### src/rtl/alu_share_ctrl_pkg.sv
`default_nettype none
// ============================================================================
// Module   : alu_share_ctrl_pkg
// Purpose  : Shared constants and types for the ALU-sharing sequencer.
//            ALU op codes, default widths and the sequencer state encoding.
// Revision : 1.0 - initial release
// ============================================================================
package alu_share_ctrl_pkg;

  localparam int WIDTH_DEF = 32;
  localparam int OP_W_DEF  = 3;

  // ALU op codes understood by the external ALU (011/101 return zero)
  localparam logic [2:0] ALU_AND = 3'b000;
  localparam logic [2:0] ALU_OR  = 3'b001;
  localparam logic [2:0] ALU_ADD = 3'b010;
  localparam logic [2:0] ALU_NOT = 3'b100;
  localparam logic [2:0] ALU_SUB = 3'b110;
  localparam logic [2:0] ALU_SLT = 3'b111;

  typedef enum logic [1:0] {
    S_IDLE  = 2'd0,
    S_ISSUE = 2'd1,
    S_RESP  = 2'd2
  } state_t;

endpackage
`default_nettype wire

### src/rtl/alu_share_ctrl_if.sv
`default_nettype none
// ============================================================================
// Module   : alu_share_ctrl_if
// Purpose  : Request, ALU and response signals of the ALU-sharing sequencer.
//            slave  = sequencer side, master = requesters/ALU/consumer side.
// Revision : 1.0 - initial release
// ============================================================================
interface alu_share_ctrl_if
  import alu_share_ctrl_pkg::*;
#(
  parameter int WIDTH = WIDTH_DEF,
  parameter int OP_W  = OP_W_DEF
);
  // Requester channel; requester i sits at [i*WIDTH +: WIDTH] / [i*OP_W +: OP_W]
  logic [1:0]         req_valid;
  logic [1:0]         req_ready;
  logic [2*WIDTH-1:0] req_num1;
  logic [2*WIDTH-1:0] req_num2;
  logic [2*OP_W-1:0]  req_op;
  // Shared combinational ALU
  logic [WIDTH-1:0]   alu_num1;
  logic [WIDTH-1:0]   alu_num2;
  logic [OP_W-1:0]    alu_op;
  logic [WIDTH-1:0]   alu_ans;
  logic               alu_zero;
  // Response channel
  logic               rsp_valid;
  logic               rsp_ready;
  logic               rsp_id;
  logic [WIDTH-1:0]   rsp_ans;
  logic               rsp_zero;

  modport slave (
    input  req_valid, req_num1, req_num2, req_op, alu_ans, alu_zero, rsp_ready,
    output req_ready, alu_num1, alu_num2, alu_op, rsp_valid, rsp_id, rsp_ans, rsp_zero
  );

  modport master (
    output req_valid, req_num1, req_num2, req_op, alu_ans, alu_zero, rsp_ready,
    input  req_ready, alu_num1, alu_num2, alu_op, rsp_valid, rsp_id, rsp_ans, rsp_zero
  );
endinterface
`default_nettype wire

### src/rtl/alu_share_ctrl_arb.sv
`default_nettype none
// ============================================================================
// Module   : alu_rr_arb2
// Purpose  : Two-way grant logic. Round-robin by default; with
//            ALU_SHARE_PRIO_EN defined, fixed priority to requester 0 and no
//            pointer register.
// Revision : 1.0 - initial release
// ============================================================================
module alu_rr_arb2 (
`ifndef ALU_SHARE_PRIO_EN
  input  wire logic       clk,
  input  wire logic       rst_n,
`endif
  input  wire logic       en_i,     // grants only allowed while sequencer idle
  input  wire logic [1:0] req_i,
  output logic      [1:0] grant_o
);

`ifdef ALU_SHARE_PRIO_EN
  // Requester 0 wins every contention
  always_comb begin
    grant_o = 2'b00;
    if (en_i) begin
      grant_o[0] = req_i[0];
      grant_o[1] = req_i[1] & ~req_i[0];
    end
  end
`else
  logic ptr_q;
  logic ptr_d;

  // Pointer names the preferred requester; a lone requester wins regardless
  always_comb begin
    grant_o = 2'b00;
    ptr_d   = ptr_q;
    if (en_i) begin
      case (req_i)
        2'b01:   grant_o = 2'b01;
        2'b10:   grant_o = 2'b10;
        2'b11:   grant_o = ptr_q ? 2'b10 : 2'b01;
        default: grant_o = 2'b00;
      endcase
    end
    if (|grant_o) begin
      ptr_d = ~grant_o[1];
    end
  end

  // Pointer register
  always_ff @(posedge clk or negedge rst_n) begin
    if (!rst_n) begin
      ptr_q <= 1'b0;
    end else begin
      ptr_q <= ptr_d;
    end
  end
`endif

endmodule
`default_nettype wire

### src/rtl/alu_share_ctrl.sv
`default_nettype none
// ============================================================================
// Module   : alu_share_ctrl
// Purpose  : Shares one external combinational ALU between two requesters.
//            IDLE grants one request, ISSUE drives the ALU from latched
//            operands for a full cycle, RESP holds the result until taken.
//            Build option ALU_SHARE_PRIO_EN selects fixed-priority grant.
// Revision : 1.0 - initial release
// ============================================================================
module alu_share_ctrl
  import alu_share_ctrl_pkg::*;
#(
  parameter int WIDTH = WIDTH_DEF,
  parameter int OP_W  = OP_W_DEF
) (
  input  wire logic        clk,
  input  wire logic        rst_n,
  alu_share_ctrl_if.slave  bus
);

  state_t           state_q, state_d;
  logic [WIDTH-1:0] num1_q,  num1_d;
  logic [WIDTH-1:0] num2_q,  num2_d;
  logic [OP_W-1:0]  op_q,    op_d;
  logic             id_q,    id_d;
  logic [WIDTH-1:0] ans_q,   ans_d;
  logic             zero_q,  zero_d;
  logic [1:0]       grant;
  logic             grant_en;

  // rst_n gates the grant so req_ready reads 0 while reset is asserted
  assign grant_en = (state_q == S_IDLE) && rst_n;

  alu_rr_arb2 u_arb (
`ifndef ALU_SHARE_PRIO_EN
    .clk     (clk),
    .rst_n   (rst_n),
`endif
    .en_i    (grant_en),
    .req_i   (bus.req_valid),
    .grant_o (grant)
  );

  // Next state, operand latch on grant, result capture at end of ISSUE
  always_comb begin
    state_d = state_q;
    num1_d  = num1_q;
    num2_d  = num2_q;
    op_d    = op_q;
    id_d    = id_q;
    ans_d   = ans_q;
    zero_d  = zero_q;
    case (state_q)
      S_IDLE: begin
        if (|grant) begin
          id_d    = grant[1];
          num1_d  = grant[1] ? bus.req_num1[WIDTH +: WIDTH] : bus.req_num1[0 +: WIDTH];
          num2_d  = grant[1] ? bus.req_num2[WIDTH +: WIDTH] : bus.req_num2[0 +: WIDTH];
          op_d    = grant[1] ? bus.req_op[OP_W +: OP_W]     : bus.req_op[0 +: OP_W];
          state_d = S_ISSUE;
        end
      end
      S_ISSUE: begin
        ans_d   = bus.alu_ans;
        // The ALU zero flag is only meaningful for subtraction
        zero_d  = (op_q == OP_W'(ALU_SUB)) && bus.alu_zero;
        state_d = S_RESP;
      end
      S_RESP: begin
        if (bus.rsp_ready) begin
          state_d = S_IDLE;
        end
      end
      default: state_d = S_IDLE;
    endcase
  end

  // State and datapath registers
  always_ff @(posedge clk or negedge rst_n) begin
    if (!rst_n) begin
      state_q <= S_IDLE;
      num1_q  <= '0;
      num2_q  <= '0;
      op_q    <= '0;
      id_q    <= 1'b0;
      ans_q   <= '0;
      zero_q  <= 1'b0;
    end else begin
      state_q <= state_d;
      num1_q  <= num1_d;
      num2_q  <= num2_d;
      op_q    <= op_d;
      id_q    <= id_d;
      ans_q   <= ans_d;
      zero_q  <= zero_d;
    end
  end

  // ALU inputs come straight from the latches, so they only move on a grant
  assign bus.req_ready = grant;
  assign bus.alu_num1  = num1_q;
  assign bus.alu_num2  = num2_q;
  assign bus.alu_op    = op_q;
  assign bus.rsp_valid = (state_q == S_RESP);
  assign bus.rsp_id    = id_q;
  assign bus.rsp_ans   = ans_q;
  assign bus.rsp_zero  = zero_q;

endmodule
`default_nettype wire
### src/flat_wrapper.sv
// flat-port wrapper written by rule: the top's interface ports become plain ports
module alu_share_ctrl_flat import alu_share_ctrl_pkg::*;
#(
  parameter int WIDTH = WIDTH_DEF,
  parameter int OP_W  = OP_W_DEF
)
  (clk, rst_n, bus_req_valid, bus_req_num1, bus_req_num2, bus_req_op, bus_alu_ans, bus_alu_zero, bus_rsp_ready, bus_req_ready, bus_alu_num1, bus_alu_num2, bus_alu_op, bus_rsp_valid, bus_rsp_id, bus_rsp_ans, bus_rsp_zero);
  alu_share_ctrl_if #(.WIDTH(WIDTH), .OP_W(OP_W)) bus_i ();
  input  wire logic clk;
  input  wire logic rst_n;
  input wire logic [$bits(bus_i.req_valid)-1:0] bus_req_valid;
  input wire logic [$bits(bus_i.req_num1)-1:0] bus_req_num1;
  input wire logic [$bits(bus_i.req_num2)-1:0] bus_req_num2;
  input wire logic [$bits(bus_i.req_op)-1:0] bus_req_op;
  input wire logic [$bits(bus_i.alu_ans)-1:0] bus_alu_ans;
  input wire logic [$bits(bus_i.alu_zero)-1:0] bus_alu_zero;
  input wire logic [$bits(bus_i.rsp_ready)-1:0] bus_rsp_ready;
  output wire logic [$bits(bus_i.req_ready)-1:0] bus_req_ready;
  output wire logic [$bits(bus_i.alu_num1)-1:0] bus_alu_num1;
  output wire logic [$bits(bus_i.alu_num2)-1:0] bus_alu_num2;
  output wire logic [$bits(bus_i.alu_op)-1:0] bus_alu_op;
  output wire logic [$bits(bus_i.rsp_valid)-1:0] bus_rsp_valid;
  output wire logic [$bits(bus_i.rsp_id)-1:0] bus_rsp_id;
  output wire logic [$bits(bus_i.rsp_ans)-1:0] bus_rsp_ans;
  output wire logic [$bits(bus_i.rsp_zero)-1:0] bus_rsp_zero;
  assign bus_i.req_valid = bus_req_valid;
  assign bus_i.req_num1 = bus_req_num1;
  assign bus_i.req_num2 = bus_req_num2;
  assign bus_i.req_op = bus_req_op;
  assign bus_i.alu_ans = bus_alu_ans;
  assign bus_i.alu_zero = bus_alu_zero;
  assign bus_i.rsp_ready = bus_rsp_ready;
  assign bus_req_ready = bus_i.req_ready;
  assign bus_alu_num1 = bus_i.alu_num1;
  assign bus_alu_num2 = bus_i.alu_num2;
  assign bus_alu_op = bus_i.alu_op;
  assign bus_rsp_valid = bus_i.rsp_valid;
  assign bus_rsp_id = bus_i.rsp_id;
  assign bus_rsp_ans = bus_i.rsp_ans;
  assign bus_rsp_zero = bus_i.rsp_zero;
  alu_share_ctrl #(.WIDTH(WIDTH), .OP_W(OP_W)) u_core (.clk(clk), .rst_n(rst_n), .bus(bus_i));
endmodule
### config.mk
export PLATFORM = asap7
export DESIGN_NAME = alu_share_ctrl_flat
export DESIGN_NICKNAME = d
export VERILOG_FILES = /design/src/rtl/alu_share_ctrl_pkg.sv /design/src/rtl/alu_share_ctrl_if.sv /design/src/rtl/alu_share_ctrl_arb.sv /design/src/rtl/alu_share_ctrl.sv /design/src/flat_wrapper.sv
export SDC_FILE = /design/constraint.sdc
export NUM_CORES = 1
export LEC_CHECK = 0
export BUFFER_PORTS_ARGS = -buffer_cell BUFx4_ASAP7_75t_R
export CAP_MARGIN = 20
export CELL_PAD_IN_SITES_DETAIL_PLACEMENT = 1
export CELL_PAD_IN_SITES_GLOBAL_PLACEMENT = 1
export CORE_ASPECT_RATIO = 1.2
export CORE_MARGIN = 1.5
export CORE_UTILIZATION = 25
export CORNER = BC
export DETAILED_ROUTE_END_ITERATION = 10
export PLACE_DENSITY = 0.6
export SLEW_MARGIN = 40
export SYNTH_ARGS = -nofsm -noshare
export SYNTH_HDL_FRONTEND = slang
export SYNTH_SLANG_ARGS = --single-unit
### constraint.sdc
# times in ps, capacitances in fF
create_clock -name clk -period 520 [get_ports clk]
set_clock_uncertainty 20 [all_clocks]
set_input_delay 26 -clock clk [delete_from_list [all_inputs] [get_ports clk]]
set_output_delay 26 -clock clk [all_outputs]
set_load 3 [all_outputs]
### asap7_excerpts/config.mk
# Excerpt of asap7/config.mk
# The design's config.mk overrides what is set with ?=.
export DONT_USE_CELLS          = *x1p*_ASAP7* *xp*_ASAP7*
export DONT_USE_CELLS          += SDF* ICG*
export IO_PLACER_H             ?= M4
export IO_PLACER_V             ?= M5
export MIN_ROUTING_LAYER       ?= M2
export MIN_CLK_ROUTING_LAYER   ?= M4
export MAX_ROUTING_LAYER       ?= M7
### asap7_excerpts/tech.lef
# Excerpt of asap7/lef/asap7_tech_1x_201209.lef
LAYER M2
  TYPE ROUTING ;
  DIRECTION HORIZONTAL ;
  WIDTH 0.018 ;
  PITCH 0.045 0.036 ;
END M2
LAYER M3
  TYPE ROUTING ;
  DIRECTION VERTICAL ;
  PITCH 0.036 ;
  WIDTH 0.018 ;
END M3
LAYER M4
  TYPE ROUTING ;
  DIRECTION HORIZONTAL ;
  PITCH 0.048 ;
  WIDTH 0.024 ;
END M4
LAYER M5
  TYPE ROUTING ;
  DIRECTION VERTICAL ;
  PITCH 0.048 ;
  WIDTH 0.024 ;
END M5
LAYER M6
  TYPE ROUTING ;
  DIRECTION HORIZONTAL ;
  PITCH 0.064 ;
  WIDTH 0.032 ;
END M6
LAYER M7
  TYPE ROUTING ;
  DIRECTION VERTICAL ;
  PITCH 0.064 ;
  WIDTH 0.032 ;
  TYPE ROUTING ;
  DIRECTION VERTICAL ;
END M7
# Excerpt of asap7/lef/asap7sc7p5t_28_R_1x_220121a.lef
SITE asap7sc7p5t
  CLASS CORE ;
  SIZE 0.054 BY 0.270 ;
END asap7sc7p5t
### asap7_excerpts/setRC.tcl
# Excerpt of asap7/setRC.tcl
# kohm/um and fF/um, for estimates until the routed wires are extracted.
set_layer_rc -layer M2 -resistance 4.62311E-02 -capacitance 1.84542E-01
set_layer_rc -layer M3 -resistance 3.63251E-02 -capacitance 1.53955E-01
set_layer_rc -layer M4 -resistance 2.03083E-02 -capacitance 1.89434E-01
set_layer_rc -layer M5 -resistance 1.93005E-02 -capacitance 1.71593E-01
set_layer_rc -layer M6 -resistance 1.18619E-02 -capacitance 1.76146E-01
set_layer_rc -layer M7 -resistance 1.25311E-02 -capacitance 1.47030E-01
set_wire_rc -signal -resistance 3.23151E-02 -capacitance 1.73323E-01
set_wire_rc -clock -resistance 5.13971E-02 -capacitance 1.44549E-01
### asap7_excerpts/cells.lib
/* Excerpt of the cell library that the flow read, with its values unchanged. Cells: for some kinds
   of gate, the type with the most total area after synthesis. It also covers part of the worst
   setup path after synthesis. Delay tables are given for some arcs of that path, cut to the rows
   and columns near its slews and loads. Of an arc's conditions, only those that set its delay on
   the path are kept. Units and nominal conditions, the same in each file, are given once. Other
   cells, attributes and tables are omitted. */
/* asap7/lib/NLDM/asap7sc7p5t_AO_RVT_FF_nldm_211120.lib.gz */
library (asap7sc7p5t_AO_RVT_FF_nldm_211120) {
  delay_model : table_lookup;
  capacitive_load_unit (1,ff);
  leakage_power_unit : "1pW";
  time_unit : "1ps";
  voltage_unit : "1V";
  nom_temperature : 0;
  nom_voltage : 0.77;
  operating_conditions (PVT_0P77V_0C) {
    process : 1;
    temperature : 0;
    voltage : 0.77;
  }
  cell (AO221x1_ASAP7_75t_R) {
    area : 0.1458;
    leakage_power () {
      value : 77.6341;
    }
    pin (Y) {
      direction : output;
      function : "(A1 * A2) + (B1 * B2) + (C)";
    }
    pin (A1) {
      direction : input;
      capacitance : 0.524398;
    }
    pin (A2) {
      direction : input;
      capacitance : 0.490212;
    }
    pin (B1) {
      direction : input;
      capacitance : 0.570435;
    }
    pin (B2) {
      direction : input;
      capacitance : 0.537586;
    }
    pin (C) {
      direction : input;
      capacitance : 0.534412;
    }
  }
}
/* asap7/lib/NLDM/asap7sc7p5t_INVBUF_RVT_FF_nldm_220122.lib.gz */
library (asap7sc7p5t_INVBUF_RVT_FF_nldm_211120) {
  lu_table_template (delay_template_7x7_x1) {
    variable_1 : input_net_transition;
    variable_2 : total_output_net_capacitance;
  }
  cell (BUFx6f_ASAP7_75t_R) {
    area : 0.1458;
    pin (Y) {
      direction : output;
      function : "A";
      timing () {
        related_pin : "A";
        timing_sense : positive_unate;
        timing_type : combinational;
        cell_fall (delay_template_7x7_x1) {
          index_1 ("10, 20, 40");
          index_2 ("2.88, 5.76");
          values ( \
            "13.3651, 14.9841", \
            "16.4406, 18.0847", \
            "20.8547, 22.59" \
          );
        }
      }
    }
    pin (A) {
      direction : input;
      capacitance : 1.33316;
    }
  }
  cell (INVx1_ASAP7_75t_R) {
    area : 0.04374;
    leakage_power () {
      value : 32.6162;
    }
    pin (Y) {
      direction : output;
      function : "!A";
    }
    pin (A) {
      direction : input;
      capacitance : 0.683716;
    }
  }
}
/* asap7/lib/NLDM/asap7sc7p5t_OA_RVT_FF_nldm_211120.lib.gz */
library (asap7sc7p5t_OA_RVT_FF_nldm_211120) {
  lu_table_template (delay_template_7x7_x1) {
    variable_1 : input_net_transition;
    variable_2 : total_output_net_capacitance;
  }
  cell (OA211x2_ASAP7_75t_R) {
    area : 0.11664;
    pin (Y) {
      direction : output;
      function : "(A1 * B * C) + (A2 * B * C)";
      timing () {
        related_pin : "C";
        timing_sense : positive_unate;
        timing_type : combinational;
        when : "(A1 * A2 * B)";
        cell_fall (delay_template_7x7_x1) {
          index_1 ("10, 20");
          index_2 ("1.44, 2.88, 5.76");
          values ( \
            "28.6706, 31.5883, 36.2155", \
            "31.9513, 34.8739, 39.486" \
          );
        }
      }
    }
    pin (A1) {
      direction : input;
      capacitance : 0.541166;
    }
    pin (A2) {
      direction : input;
      capacitance : 0.570419;
    }
    pin (B) {
      direction : input;
      capacitance : 0.437017;
    }
    pin (C) {
      direction : input;
      capacitance : 0.447261;
    }
  }
  cell (OA22x2_ASAP7_75t_R) {
    area : 0.1458;
    leakage_power () {
      value : 128.565;
    }
    pin (Y) {
      direction : output;
      function : "(A1 * B1) + (A1 * B2) + (A2 * B1) + (A2 * B2)";
      timing () {
        related_pin : "B1";
        timing_sense : positive_unate;
        timing_type : combinational;
        when : "(A1 * !A2 * !B2)";
        cell_rise (delay_template_7x7_x1) {
          index_1 ("5, 10");
          index_2 ("1.44, 2.88");
          values ( \
            "16.8608, 19.4098", \
            "17.8633, 20.4267" \
          );
        }
      }
    }
    pin (A1) {
      direction : input;
      capacitance : 0.610814;
    }
    pin (A2) {
      direction : input;
      capacitance : 0.649591;
    }
    pin (B1) {
      direction : input;
      capacitance : 0.563203;
    }
    pin (B2) {
      direction : input;
      capacitance : 0.618206;
    }
  }
}
/* asap7/lib/NLDM/asap7sc7p5t_SIMPLE_RVT_FF_nldm_211120.lib.gz */
library (asap7sc7p5t_SIMPLE_RVT_FF_nldm_250407) {
  lu_table_template (delay_template_7x7) {
    variable_1 : input_net_transition;
    variable_2 : total_output_net_capacitance;
  }
  cell (AND3x2_ASAP7_75t_R) {
    area : 0.10206;
    pin (Y) {
      direction : output;
      function : "(A * B * C)";
      timing () {
        related_pin : "B";
        timing_sense : positive_unate;
        timing_type : combinational;
        cell_fall (delay_template_7x7) {
          index_1 ("10, 20, 40");
          index_2 ("2.88, 5.76");
          values ( \
            "16.3653, 20.0577", \
            "19.4744, 23.1829", \
            "23.9988, 27.795" \
          );
        }
      }
    }
    pin (A) {
      direction : input;
      capacitance : 0.654126;
    }
    pin (B) {
      direction : input;
      capacitance : 0.612335;
    }
    pin (C) {
      direction : input;
      capacitance : 0.645518;
    }
  }
  cell (NOR2x1_ASAP7_75t_R) {
    area : 0.08748;
    cell_leakage_power : 45.8729;
    leakage_power () {
      value : 45.8729;
    }
    pin (Y) {
      direction : output;
      function : "(!A * !B)";
      timing () {
        related_pin : "B";
        timing_sense : negative_unate;
        timing_type : combinational;
        cell_rise (delay_template_7x7) {
          index_1 ("5, 10");
          index_2 ("0.72, 1.44");
          values ( \
            "5.97304, 7.93538", \
            "7.35075, 9.4301" \
          );
        }
      }
    }
    pin (A) {
      direction : input;
      capacitance : 1.08944;
    }
    pin (B) {
      direction : input;
      capacitance : 1.10419;
    }
  }
}
/* asap7/lib/NLDM/asap7sc7p5t_SEQ_RVT_FF_nldm_220123.lib */
library (asap7sc7p5t_SEQ_RVT_FF_nldm_220123) {
  lu_table_template (delay_template_7x7) {
    variable_1 : input_net_transition;
    variable_2 : total_output_net_capacitance;
  }
  cell (DFFASRHQNx1_ASAP7_75t_R) {
    area : 0.37908;
    leakage_power () {
      value : 190.671;
    }
    pin (QN) {
      direction : output;
      function : "IQN";
      timing () {
        related_pin : "CLK";
        timing_sense : non_unate;
        timing_type : rising_edge;
        cell_fall (delay_template_7x7) {
          index_1 ("5, 10");
          index_2 ("0.72, 1.44, 2.88");
          values ( \
            "36.5224, 40.4407, 46.7566", \
            "38.0546, 41.9779, 48.2945" \
          );
        }
      }
    }
    pin (CLK) {
      direction : input;
      capacitance : 0.503152;
    }
    pin (D) {
      direction : input;
      capacitance : 0.623429;
    }
    pin (RESETN) {
      direction : input;
      capacitance : 0.802909;
    }
    pin (SETN) {
      direction : input;
      capacitance : 1.16446;
    }
    ff (IQN,IQNN) {
      clear : "!SETN";
      clocked_on : "CLK";
      next_state : "!D";
      preset : "!RESETN";
    }
  }
}
The excerpt's cells in the synthesized netlist
- instances and area (library cell ; number ; total area (um2)):
    DFFASRHQNx1 ; 104 ; 39.424
    NOR2x1 ; 101 ; 8.835
    AO221x1 ; 42 ; 6.124
    INVx1 ; 106 ; 4.636
    OA22x2 ; 25 ; 3.645
    BUFx6f ; 5 ; 0.729
    OA211x2 ; 1 ; 0.117
    AND3x2 ; 1 ; 0.102
    other types (12) ; 95 ; 8.792
    all cells ; 480 ; 72.404

Cell delays on the worst setup path before layout
No wires, ideal clock.
- path type: register to register
- launch clock arrival: 0.0 ps
- arcs (library cell ; arc ; transitions ; input slew (ps) ; load (fF) ; cell delay (ps) ; output arrival (ps)):
    DFFASRHQNx1 ; CLK -> QN ; rise -> fall ; 0.0 ; 2.28 ; 42.6 ; 42.6
    AND3x2 ; B -> Y ; fall -> fall ; 23.6 ; 3.10 ; 20.6 ; 63.2
    OA211x2 ; C -> Y ; fall -> fall ; 10.8 ; 1.33 ; 28.7 ; 91.9
    BUFx6f ; A -> Y ; fall -> fall ; 11.0 ; 5.37 ; 15.1 ; 106.9
    BUFx12f ; A -> Y ; fall -> fall ; 8.0 ; 12.35 ; 15.2 ; 122.1
    BUFx12f ; A -> Y ; fall -> fall ; 9.8 ; 11.02 ; 15.4 ; 137.5
    NOR2x1 ; B -> Y ; fall -> rise ; 9.1 ; 0.56 ; 6.7 ; 144.2
    OA22x2 ; B1 -> Y ; rise -> rise ; 9.3 ; 0.62 ; 16.3 ; 160.4
- arrival: 160.4 ps
- required time: 485.3 ps
- setup slack: 324.9 ps

==> results_dict.tcl <==
set metrics [dict create \
    irDropWorstVdd_v 0.00356 \
    dpl.hpwl_um 1850 \
    avgSynthCellArea_sq_um 0.151 \
    powerDensity_nw_per_um2 13600 \
    synth_top_area_share_pct 54.5 \
    critical_path.slowest_cell "INVx3" \
    drt_iter0_markers 217 \
    io_pins 276 \
    grt_usage_pct 7.73 \
    crit_start "u_core.state_q[0]$_DFFE_PN0P_" \
    status "finished, final reports clean" \
    overflow 0 \
    grt_max_degree 69 \
    fin_crit_sh_pct 68.8 \
    worst_slack_ps 162 \
    diodes 0 \
    place.gp.congestion 0.540 \
    min_period_ps 358 \
    syn_to_final_growth_pct 92.2 \
    cts_max_level 3 \
    cpLargestDelayFamily "buffers and inverters" \
    die_h_um 21.6 \
    cts_resized 0 \
    final_common_cell "BUFx2" \
    reg2reg_depth 6 \
    yosysSeqAreaShare_pct 54.5 \
    cp_num_buf_inv 2 \
    crit_chain "AND3x2 -> NAND2x2 -> INVx3 -> BUFx4" \
    post_dp_cell_area_sq_um 107 \
    dr_total_vias 7800 \
    r2r_start "u_core.state_q[0]$_DFFE_PN0P_" \
    finalMaxSlewViolations 0 \
    clock_sinks 104 \
    fp.coreArea_sq_um 285 \
    slowest_delay_ps 66 \
    tns_ps 0 \
    dieArea_sq_um 401 \
    first_pass_iters 4 \
    initial_core_util_pct 25.4 \
    cts_tree "built" \
    regToRegSetupSlack_ps 209 \
    ctsLongestPathBuffers 2 \
    syn_inst 480 \
    m3_length_um 1350 \
    clk_pin_slew_ps 25 \
    crit_path_max_fanout 68 \
    die_w_um 18.5 \
    drc_errors 0 \
    clock_latency_ps 51 \
    startpoint_type "flop" \
    final_hold_viol_count 0 \
    drive_gt1_share_pct 59.2 \
    place_ws_ps 197 \
    rsz0062_at_grt "no" \
    synth_top_cell_by_area "DFFASRHQNx1" \
    criticalPathCategory "reg2out" \
    worst_slew_pin_slew_ps 174 \
    row_count 68 \
    timing.rr.end "u_core.bus.alu_num1[13]$_DFFE_PN0P_" \
    min_path_type "in2async" \
    p_leak_nw 69.0 \
    synth_cell_type_count 20 \
    final_nets 1433 \
    timing.final.setup_violations 0 \
    synth-seq-cells 104 \
    drtAntennaViolNets 0 \
    grt_first_pass_wirelength_um 3870 \
    io_buffers 275 \
    syn_area_sq_um 72.4 \
    dr_wl_m4_um 347 \
    synth_warnings 1 \
    stdcell_count 1402 \
    final_cell_mix "417 x BUFx2, 284 x BUFx4, 106 x INVx1" \
    wl_per_cell_um 2.06 \
    fmax_mhz 2800 \
    synth_area_leaders "DFFASRHQNx1 54%, NOR2x1 12%, AO221x1 8.5%, AO21x1 7.1%, INVx1 6.4%" \
    arrival_ps 312 \
    wirelength_um 2900 \
    drv_cap 0 \
    design_area_sq_um 139 \
    viasPerCell 5.56 \
    max_slew_margin_pct 45.5 \
    drt-m2-wl_um 1050 \
    clock-root-buffer "BUFx4" \
    cp.required_ps 474 \
    crit_path_end_kind "output port" \
    dp.cells 970 \
    cts_buffers 9 \
    power_mw 1.89 \
    grt_pass1_vias 6848 \
]
==> where the power goes <==
| group | internal (mW) | leakage, nW | switching (mW) |
|---|---|---|---|
| logic | 0.641 | 55.7 | 0.449 |
| clock network | 0.0703 | 1.34 | 0.107 |
| registers | 0.511 | 12.0 | 0.115 |
==> worst max-delay path by stage <==
stage                                                      to  slack (ps)  cells after the start
after CTS                                    bus_req_ready[1]         173                      4
after global placement    u_core.bus.alu_num1[13]$_DFFE_PN0P_         199                      6
after floorplan           u_core.bus.alu_num1[21]$_DFFE_PN0P_         325                      7
final                                        bus_req_ready[1]         162                      4
after global routing                         bus_req_ready[1]         151                      4
after detailed placement  u_core.bus.alu_num1[13]$_DFFE_PN0P_         197                      6
==> worst reg2reg max path, delay by kind of cell (launching register included) <==
family | cells | stage delay, ps
compound gates | 3 | 120
simple gates | 1 | 30
buf+inv | 2 | 77
flops | 1 | 54
==> synth_stat cells <==
master and number:
INVx1 106, NOR2x1 101, AO221x1 42, OA22x2 25, OA21x2 3, TIEHIx1 1, AND4x1 1, BUFx3 6
AND2x2 1, OA211x2 1, INVx3 1, AO21x1 59, BUFx12f 3, OAI21x1 1, BUFx2 15, BUFx4f 3
BUFx6f 5, NAND2x2 1, DFFASRHQNx1 104, AND3x2 1
==> metal layers <==
layer / vias to the layer above / global-route usage, % / part of all wire [%]
M2: 4144 / 15.7 / 36
M6: 0 / 0 / 0
M5: 0 / 4.18 / 5.2
M4: 141 / 5.27 / 12
M7: - / 0 / 0
M3: 510 / 13.4 / 46
M1: 3005 / - / -
==> metrics by stage <==
stage,utilization [%],hold slack (ps)
after floorplan,-,-10.9
after global placement,37.2,18.6
after detailed placement,37.7,18.8
after CTS,43.4,-29.7
after global routing,48.9,2.56
final,48.9,3.92
==> registers in the layout (all words and copies together) (netlist names) <==
signal               flops
u_core.bus.rsp_zero      1
u_core.state_q           2
u_core.bus.alu_num1     32
u_core.bus.alu_num2     32
u_core.bus.rsp_ans      32
u_core.bus.alu_op        3
u_core.bus.rsp_id        1
u_core.u_arb.ptr_q       1
==> cells by family (layout without fill, tap and decap cells) <==
logic type             after synthesis  count (layout)  share of synthesized area (%)
other                                1             104                         0.0604
flip-flops                         104             104                           54.5
AND/OR/NAND/NOR                    105             105                           12.8
buffers and inverters              139             822                           11.3
AO/OA/AOI/OAI                      131             131                           21.4
==> cell type report <==
class / instances / area [sq um]
Clock inverter: 4 / 0.321
Multi-Input combinational cell: 236 / 24.8
Sequential cell: 104 / 39.4
Tie cell: 104 / 4.55
Inverter: 107 / 4.71
Fill cell: 2081 / 145
Clock buffer: 12 / 1.40
Tap cell: 136 / 3.97
Timing Repair Buffer: 699 / 60.0
==> what timing repair did <==
item	CTS	global route
endpoints found under the setup margin	0	0
setup buffers	0	0
hold buffers	200	216
hold endpoints to repair	145	70
No activity file was read; power rests on OpenSTA's default activity.
